**config.mk**
```make
export PLATFORM = ihp-sg13g2
export DESIGN_NAME = satd_block_engine
export DESIGN_NICKNAME = d
export VERILOG_FILES = /design/src/rtl/satd_block_engine.sv
export SDC_FILE = /design/constraint.sdc
export NUM_CORES = 1
export LEC_CHECK = 0
export ABC_AREA = 1
export BUFFER_PORTS_ARGS = -buffer_cell sg13g2_buf_2
export CAP_MARGIN = 20
export CORE_MARGIN = 20
export CORE_UTILIZATION = 48
export CTS_CLUSTER_SIZE = 4
export DETAILED_ROUTE_END_ITERATION = 8
export PLACE_DENSITY = 0.64
export SYNTH_ARGS = -nofsm -noshare
export SYNTH_HDL_FRONTEND = slang
export SYNTH_SLANG_ARGS = --single-unit
```
**constraint.sdc**
```tcl
create_clock -name clk -period 5.9 [get_ports clk]
set_input_delay 0.59 -clock clk [delete_from_list [all_inputs] [get_ports clk]]
set_output_delay 0.59 -clock clk [all_outputs]
set_load 0.02 [all_outputs]
```
**src/rtl/satd_block_engine.sv**
```systemverilog
// Streaming SATD/SAD cost engine for one N x N block, one pixel row per handshake.
// Rows take a 1-D Hadamard into a transpose buffer; a column pass then accumulates |coef|.
module satd_block_engine #(
    parameter int WIDTH = 8,
    parameter int N     = 4,
    parameter int OUT_W = WIDTH + 1 + 4 * ((N == 8) ? 3 : 2)
) (
    input  logic                 clk,
    input  logic                 rst,
    input  logic                 in_valid,
    output logic                 in_ready,
    input  logic [WIDTH*N-1:0]   org_row,
    input  logic [WIDTH*N-1:0]   cur_row,
    input  logic                 mode_sad,
    output logic                 out_valid,
    input  logic                 out_ready,
    output logic [OUT_W-1:0]     cost,
    output logic                 cost_mode
);
    localparam int LOG2N = (N == 8) ? 3 : 2;
    localparam int DW    = WIDTH + 1;
    localparam int RW    = WIDTH + 1 + LOG2N;
    localparam int CW    = WIDTH + 1 + 2 * LOG2N;

    localparam logic [1:0] S_ROWS  = 2'd0;
    localparam logic [1:0] S_FLUSH = 2'd1;
    localparam logic [1:0] S_DONE  = 2'd2;

    if (N != 4 && N != 8) begin : g_bad_n
        $error("satd_block_engine: N must be 4 or 8");
    end

    logic [1:0]             r_state;
    logic [LOG2N-1:0]       r_row_cnt;
    logic [LOG2N-1:0]       r_col_cnt;
    logic [OUT_W-1:0]       r_acc;
    logic                   r_mode;
    logic [OUT_W-1:0]       r_cost;
    logic                   r_cost_mode;
    logic signed [RW-1:0]   r_buf [N][N];

    logic signed [DW-1:0]   w_d  [N];
    logic signed [CW-1:0]   w_rh [LOG2N+1][N];
    logic signed [CW-1:0]   w_ch [LOG2N+1][N];
    logic [OUT_W-1:0]       w_sad_row;
    logic [OUT_W-1:0]       w_satd_col;
    logic                   w_hs;
    logic                   w_mode_eff;

    // Sign-extend one bit before negating so the most negative value stays exact.
    function automatic logic [CW:0] f_abs(input logic signed [CW-1:0] x);
        logic signed [CW:0] t;
        t = {x[CW-1], x};
        return t[CW] ? $unsigned(-t) : $unsigned(t);
    endfunction

    assign in_ready   = (r_state == S_ROWS) && !rst;
    assign out_valid  = (r_state == S_DONE);
    assign cost       = r_cost;
    assign cost_mode  = r_cost_mode;
    assign w_hs       = in_valid && in_ready;
    assign w_mode_eff = (r_row_cnt == '0) ? mode_sad : r_mode;

    // Row differences and butterfly; partner index i^h keeps every stage in range.
    always_comb begin
        w_sad_row = '0;
        for (int k = 0; k < N; k++) begin
            w_d[k]     = {1'b0, cur_row[k*WIDTH +: WIDTH]} - {1'b0, org_row[k*WIDTH +: WIDTH]};
            w_rh[0][k] = CW'(w_d[k]);
            w_sad_row  = w_sad_row + OUT_W'(f_abs(w_rh[0][k]));
        end
        for (int s = 0; s < LOG2N; s++) begin
            for (int i = 0; i < N; i++) begin
                if ((i & (1 << s)) == 0)
                    w_rh[s+1][i] = w_rh[s][i] + w_rh[s][i ^ (1 << s)];
                else
                    w_rh[s+1][i] = w_rh[s][i ^ (1 << s)] - w_rh[s][i];
            end
        end
    end

    always_comb begin
        w_satd_col = '0;
        for (int i = 0; i < N; i++)
            w_ch[0][i] = CW'(r_buf[i][r_col_cnt]);
        for (int s = 0; s < LOG2N; s++) begin
            for (int i = 0; i < N; i++) begin
                if ((i & (1 << s)) == 0)
                    w_ch[s+1][i] = w_ch[s][i] + w_ch[s][i ^ (1 << s)];
                else
                    w_ch[s+1][i] = w_ch[s][i ^ (1 << s)] - w_ch[s][i];
            end
        end
        for (int i = 0; i < N; i++)
            w_satd_col = w_satd_col + OUT_W'(f_abs(w_ch[LOG2N][i]));
    end

    always_ff @(posedge clk) begin
        if (w_hs) begin
            for (int k = 0; k < N; k++)
                r_buf[r_row_cnt][k] <= w_rh[LOG2N][k][RW-1:0];
        end
    end

    always_ff @(posedge clk) begin
        if (rst) begin
            r_state     <= S_ROWS;
            r_row_cnt   <= '0;
            r_col_cnt   <= '0;
            r_acc       <= '0;
            r_mode      <= 1'b0;
            r_cost      <= '0;
            r_cost_mode <= 1'b0;
        end else begin
            case (r_state)
                S_ROWS: begin
                    if (in_valid) begin
                        if (r_row_cnt == '0)
                            r_mode <= mode_sad;
                        if (w_mode_eff)
                            r_acc <= r_acc + w_sad_row;
                        r_row_cnt <= r_row_cnt + 1'b1;
                        if (r_row_cnt == LOG2N'(N - 1)) begin
                            r_state   <= S_FLUSH;
                            r_col_cnt <= '0;
                        end
                    end
                end
                S_FLUSH: begin
                    if (!r_mode)
                        r_acc <= r_acc + w_satd_col;
                    r_col_cnt <= r_col_cnt + 1'b1;
                    if (r_col_cnt == LOG2N'(N - 1)) begin
                        r_state     <= S_DONE;
                        r_cost      <= r_mode ? r_acc : r_acc + w_satd_col;
                        r_cost_mode <= r_mode;
                    end
                end
                S_DONE: begin
                    if (out_ready) begin
                        r_state   <= S_ROWS;
                        r_acc     <= '0;
                        r_row_cnt <= '0;
                    end
                end
                default: r_state <= S_ROWS;
            endcase
        end
    end
endmodule

```
Word level (Yosys, flattened, before mapping)

Memory sizes are Yosys's and may differ from the RTL's.
Cells that the tools add are included.

Input port bits: 69
Word-level logic and storage cells: 109
Memories: 1
Register bits: 42
Output and inout bits: 20
Memory bits (writable): 176

Mux-type cells: 38
Bitwise operators: 1
Equality and inequality tests: 9
Reductions and logical operators: 14
$add $sub $neg: 38
Order comparisons: 1

Memory list:

| name  | words | bits a word | rd ports | clocked after Yosys merged registers in | wr ports | line | source |
|---|---|---|---|---|---|---|---|
| r_buf | 4     | 44          | 4        | 0                                       | 1        | 40   | `logic signed [RW-1:0] r_buf [N][N];` |

Operator list:

| cell               | number |
|---|---|
| $mux 14            | 8 |
| $bmux 11 s2        | 4 |
| $mux 11            | 8 |
| $mux 17            | 4 |
| $neg 13->14        | 4 |
| $neg 9->14         | 4 |
| $pmux 17 s3        | 1 |
| $sub 8x8->9        | 4 |
| $add 16x14->17     | 2 |
| $add 17x17->17     | 2 |
| $add 15x14->16     | 2 |
| $add 14x14->15     | 2 |
| $add 12x12->13     | 2 |
| $sub 12x12->13     | 2 |
| $add 11x11->12     | 2 |
| $sub 11x11->12     | 2 |
| $add 10x10->11     | 2 |
| $sub 10x10->11     | 2 |
| $add 9x9->10       | 2 |
| $sub 9x9->10       | 2 |
| $mux 2             | 7 |
| $pmux 2 s2         | 2 |
| $reduce_and 4->1   | 2 |
| $eq 2x2->1 const B | 3 |
| other kinds (15)   | 26 |

Logic depth before layout (Yosys ltp)

Word-level depth: 14
Depth in mapped cells: 69

Least setup slack after synthesis

OpenSTA, ideal clock, no wires.

Kind: input port to flip-flop
From: input port org_row[8]
To: register r_acc[16]
Library setup time: 0.123 ns
Path slack: 1.320 ns
Arrival: 4.456 ns
Data required time: 5.777 ns
Stages: 50
Cells stage by stage: inv_1 -> nor2_1 -> inv_1 -> a21oi_1 -> nor2b_1 -> a21oi_1 -> nand2b_1 -> o21ai_1 -> nand2_1 -> o21ai_1 -> nand2_1 -> o21ai_1 -> nand2_1 -> o21ai_1 -> nand2_1 -> nand2_1 -> inv_1 -> nand2_1 -> [14 not listed] -> nand2_1 -> nand2_1 -> nand2_1 -> nand2_1 -> nand2_1 -> nand2_1 -> nand2_1 -> a21o_1 -> nand2_1 -> nand2_1 -> nand2_1 -> a21oi_1 -> nand3_1 -> nor2_1 -> nand2_1 -> xnor2_1 -> a21oi_1 -> a21oi_1

Word-level cells in the longest chain between the ends: 10

RTL lines:

| element                | line | source |
|---|---|---|
| start: declaration     | 12   | `input logic [WIDTH*N-1:0] org_row,` |
| $sub 8x8->9 *          | 68   | `w_d[k] = {1'b0, cur_row[k*WIDTH +: WIDTH]} - {1'b0, org_row[k*WIDTH +: WIDTH]};` |
| $neg 9->14             | 54   | `return t[CW] ? $unsigned(-t) : $unsigned(t);` |
| $mux 14 *              | 54   |  |
| $add 14x14->15 *       | 70   | `w_sad_row = w_sad_row + OUT_W'(f_abs(w_rh[0][k]));` |
| $add 15x14->16 *       | 70   |  |
| $add 16x14->17 *       | 70   |  |
| $add 17x17->17 *       | 121  | `r_acc <= r_acc + w_sad_row;` |
| $mux 17 *              | 120  | `if (w_mode_eff)` |
| $mux 17 *              | 117  | `if (in_valid) begin` |
| $pmux 17 s3 *          | 115  | `case (r_state)` |
| end signal: assignment | 121  |  |
| end signal: assignment | 131  | `r_acc <= r_acc + w_satd_col;` |
| end: declaration       | 36   | `logic [OUT_W-1:0] r_acc;` |

Mark *: on every way between the ends. The rest lies on a longest branch, timed or not. The select of a mux whose other input is x is not followed.
A chain may end at the register's enable or synchronous reset.

Worst setup path in the final report

From: register r_col_cnt[0]
To: register r_acc[15]

Word-level cells in the longest chain between the ends: 14
Elaborated cells on any way between the ends: 35
Classes of those cells: 16 x add/sub; 18 x mux; 1 x bitwise

RTL lines:

| element                                                 | line   | source |
|---|---|---|
| start: declaration                                      | 35     | `logic [LOG2N-1:0] r_col_cnt;` |
| start signal: assignment                                | 132    | `r_col_cnt <= r_col_cnt + 1'b1;` |
| $not 2->3 (not written as such) *                       | 85     | `w_ch[0][i] = CW'(r_buf[i][r_col_cnt]);` |
| $bmux 11 s2                                             | 85     |  |
| $mux 11 (not written as such) (2 in a row)              | 85     |  |
| $add 11x11->12 / $sub 11x11->12 (equally long branches) | 89, 91 |  |
| $add 12x12->13                                          | 89     | `w_ch[s+1][i] = w_ch[s][i] + w_ch[s][i ^ (1 << s)];` |
| $neg 13->14                                             | 54     |  |
| $mux 14                                                 | 54     |  |
| $add 14x14->15                                          | 95     | `w_satd_col = w_satd_col + OUT_W'(f_abs(w_ch[LOG2N][i]));` |
| $add 15x14->16                                          | 95     |  |
| $add 16x14->17 *                                        | 95     |  |
| $add 17x17->17 *                                        | 131    |  |
| $mux 17 *                                               | 130    | `if (!r_mode)` |
| $pmux 17 s3 *                                           | 115    |  |

Marked as above.

==> results by stage <==
Clock tree:
- Counting along the longest clock path gives a buffer depth of 3.
- After clock tree synthesis, the flow added hold-fix buffers numbering 0.
- Clock tree synthesis found a total of 206 sinks.
- The clock transition at the registers of the reported paths is 0.02 ns.
- The cell sitting at the root of the clock tree is a sg13g2_buf_8.
- The H-tree was split into 3 levels.
- TritonCTS built the clock tree.
- For the worst-skew pair, the clock arrives at the later sink with an insertion delay of 0.35 ns.
- Buffers inserted during clock tree synthesis total 61.

Worst setup path:
- STA classifies the critical path startpoint as a flop.
- Data arrives at the worst endpoint at 5.56 ns.
- The critical register-to-register path startpoint is r_col_cnt[0].
- Measured in cells, the most critical reg-to-reg path has a length of 59.
- The kind of cell adding the most delay to the critical path is simple AND/OR/NAND/NOR gates.
- The end of the critical path is r_acc[15].
- The maximum single-stage delay on the critical path is 0.23 ns.
- The critical path contains buffers and inverters numbering 8 combined.
- The number of logic stages on the critical path including buffering is 59.
- STA classifies the critical path endpoint as a flop.
- The cell that appears most often on the critical path is sg13g2_nand2_2.
- In this run the worst path has a maximum fanout of 8.
- The endpoint identified for the worst register-to-register timing path is r_acc[15].
- The worst setup slack for register-to-register paths is 0.56 ns.
- The critical path data required time is 6.12 ns.
- For this design, the slowest cell found on the critical path is sg13g2_dfrbpq_2.
- The critical path class is reg -> reg.
- The launch point of the critical path is r_col_cnt[0].

Floorplanning:
- The horizontal extent of the die is 308 µm.
- The total number of tap cells is 0.
- The area of the placeable core is 70900 µm².
- Row generation in the floorplan step produced 70 rows.
- The die extent in y is 308 µm.
- The initial cell density of the core is 48.8%.
- Pin placement for this block handled 89 I/O pins.
- The area enclosed by the die boundary is 95100 µm².

Placed design:
- Once detailed placement completed, the half-perimeter wirelength came to 61000 µm.
- The post-placement cell count is 3120.
- At the placement stage, the worst setup path has a slack of 0.253 ns.
- The quantity of I/O buffers inserted on ports is 88.
- The instance area after placement is 36500 µm².
- The last weighted congestion value of the routability-driven placer is 0.522.

Detailed routing:
- The average wire per standard cell is 22.7 µm.
- The per-cell via count in the routed design is 5.70.
- The final antenna-violating net count is 0.
- The number of DRC violations after detailed routing is 0.
- Across all layers, the routed design uses 18400 vias.
- The first detailed-routing pass ran for 5 iterations.
- The number of violations reported at the end of detailed-routing iteration 0 is 898.
- The wire length on Metal4 is 2660 µm.
- The highest metal layer carrying signal wires in the routed design is Metal5.
- The routed wire length is 73300 µm.
- In the detailed route, the total length drawn on Metal3 is 31000 µm.
- The wire length on Metal2 is 39500 µm.

Finish:
- In the final layout, the share of cells above drive strength 1 is 9.31%.
- In the layout the commonest cells are sg13g2_nand2_1 (546), sg13g2_nor2_1 (298), sg13g2_xnor2_1 (284).
- The most common cell after layout, fill and taps aside is sg13g2_nand2_1.
- Once layout is complete, the utilization of the core stands at 55.9%.
- With fillers left out, the area of the finished cells amounts to 39600 µm².
- The repair_antennas step left the layout with diodes totalling 0.
- In the final design database the tool counted 3290 nets.
- The area added between synthesis and finish is 14.7%.
- The final cell count without fillers is 3224.

Logic synthesis:
- For this run, the number of Yosys warnings is 1.
- The fraction of the mapped netlist area in simple logic gates is 28.8%.
- Counting distinct cell types in the post-synthesis netlist gives 36.
- Synthesis produced 2825 cells.
- The synthesis-stage register bit count is 206.
- The post-synthesis xor/xnor area fraction is 17.6%.
- The sequential fraction of the synthesis area is 29.2%.
- Dividing the synthesized area by the synthesized cell count gives 12.2 µm².
- After synthesis, the largest family of logic cells by area is simple AND/OR/NAND/NOR gates.
- The fraction of synthesized area in multiplexers is 1.47%.
- The combined area of all synthesized cells is 34600 µm².
- The post-synthesis compound-gate area fraction is 14.9%.

GRT:
- Global routing consumed, over all layers together, 9.97% of the routing resources.
- The number of global-route vias before repair is 18100.
- The first global-routing pass estimated 114000 µm of wire.
- The maximum number of pins on one net before global-route repair is 9.
- Summed over all layers, the global routing overflow is 0.
- The initial antenna violation count is 0.

STA:
- The max-fanout violation count is 0.
- The time the worst path needs with I/O delays and setup is 5.34 ns.
- Setup violations remaining at the end of the flow were counted as 0.
- The final hold violation count came to 0.
- The number of slew-limit violations in the final report came to 0.
- The fmax is 187 MHz.
- The worst clock skew is 0.0151 ns.
- The final period utilization is 90.5%.
- The slew at the pin with the worst max-slew slack is 0.525 ns.
- The headroom to the max-slew limit is 79.1%.
- Setup slack closes at 0.560 ns.

Worst hold path:
- The worst hold-check path type is reg -> reg.
- In this run the most critical hold path is launched from r_buf[1][28].

Outcome:
- The flow ran to the end, and the final reports show no timing, DRC or antenna violations.

Run:
- Max-cap violations in this run came to 0.
==> how the worst min path moves through the flow <==
stage	to	slack, ns	cells after the start
after floorplan	r_buf[1][2]	0.28	2
after CTS	r_buf[1][2]	0.30	2
final	r_buf[1][28]	0.30	2
after global routing	r_buf[3][7]	0.31	2
after global placement	r_buf[2][28]	0.29	2
after detailed placement	r_buf[1][2]	0.29	2
==> layout make-up <==
class                      instances  area [µm²]
fill                            4121       31200
multi-input combinational       2230       21800
clock buffer                      65        2750
timing repair buffer             233        1910
tie                              206        1500
clock inverter                     1        7.26
inverter                         283        1600
sequential                       206       10100
==> stage by stage <==
stage / setup TNS (ns) / hold WS [ns]
after floorplan: 0 / 0.279
after global placement: 0 / 0.291
after detailed placement: 0 / 0.292
after CTS: 0 / 0.301
after global routing: -0.0118 / 0.312
final: 0 / 0.298
==> sequential cells by signal (all words and copies together) (netlist names) <==
name	cells
cost	17
cost_mode	1
r_acc	17
r_buf	164
r_col_cnt	2
r_mode	1
r_row_cnt	2
r_state	2
==> cell usage after synthesis <==
cell             number  area (µm²)
sg13g2_nor2_1       302        2190
sg13g2_inv_4          2        21.8
sg13g2_nand2_1      550        3990
sg13g2_nand2b_1     111        1010
sg13g2_and3_1         1        12.7
sg13g2_nor2b_2        1        12.7
sg13g2_inv_8          2        36.3
sg13g2_buf_16         6         272
sg13g2_a21oi_1      262        2380
sg13g2_dfrbpq_1     206       10100
sg13g2_a21oi_2        3        43.5
sg13g2_tiehi          1        7.26
sg13g2_nand2b_2       2        29.0
sg13g2_buf_2         11        99.8
sg13g2_inv_2          9        65.3
sg13g2_mux2_1        28         508
sg13g2_nor2b_1       52         472
sg13g2_buf_8          6         142
sg13g2_nand3b_1       3        38.1
sg13g2_and2_1        20         181
sg13g2_o21ai_1      205        1860
sg13g2_nand4_1        1        10.9
sg13g2_or2_1         10        90.7
sg13g2_nor2_2         6        65.3
sg13g2_buf_4          7         102
sg13g2_a221oi_1      39         566
sg13g2_a22oi_1        7        75.9
sg13g2_inv_1        270        1470
sg13g2_nand3_1       98         889
sg13g2_nor3_1        15         136
sg13g2_a21o_1        19         241
sg13g2_xor2_1       136        1970
sg13g2_buf_1         75         544
sg13g2_nor4_1         1        10.9
sg13g2_xnor2_1      284        4120
sg13g2_nand2_2       74         806
==> routing by layer <==
| layer | vias up | track usage (%) |
|---|---|---|
| Metal3 | 394 | 15.9 |
| Metal4 | 6 | 0.108 |
| Metal1 | 9731 | - |
| Metal2 | 8240 | 24.8 |
| Metal5 | - | 0.0290 |
==> kinds of logic (layout without fill, tap and decap cells) <==
logic type	after synthesis	in the layout
flops	206	206
simple gates	1247	1247
buf+inv	388	582
mux	28	28
other cells	1	206
xor+xnor	420	420
compound gates	535	535
==> worst min-delay path, cell delays in order (launching register included) <==
cell	delay, ns
sg13g2_dfrbpq_1	0.17
sg13g2_nor2_1	0.06
sg13g2_a21oi_1	0.04
==> timing repair <==
| action | in CTS | in global routing |
|---|---|---|
| setup endpoints to repair | 0 | 18 |
| setup buffers | 0 | 38 |
| gates resized for setup | 0 | 30 |
| endpoints found under the hold margin | 0 | 0 |
Power is not shown: default switching activity piles up to over one toggle a cycle in this logic, so the estimate is an artifact.
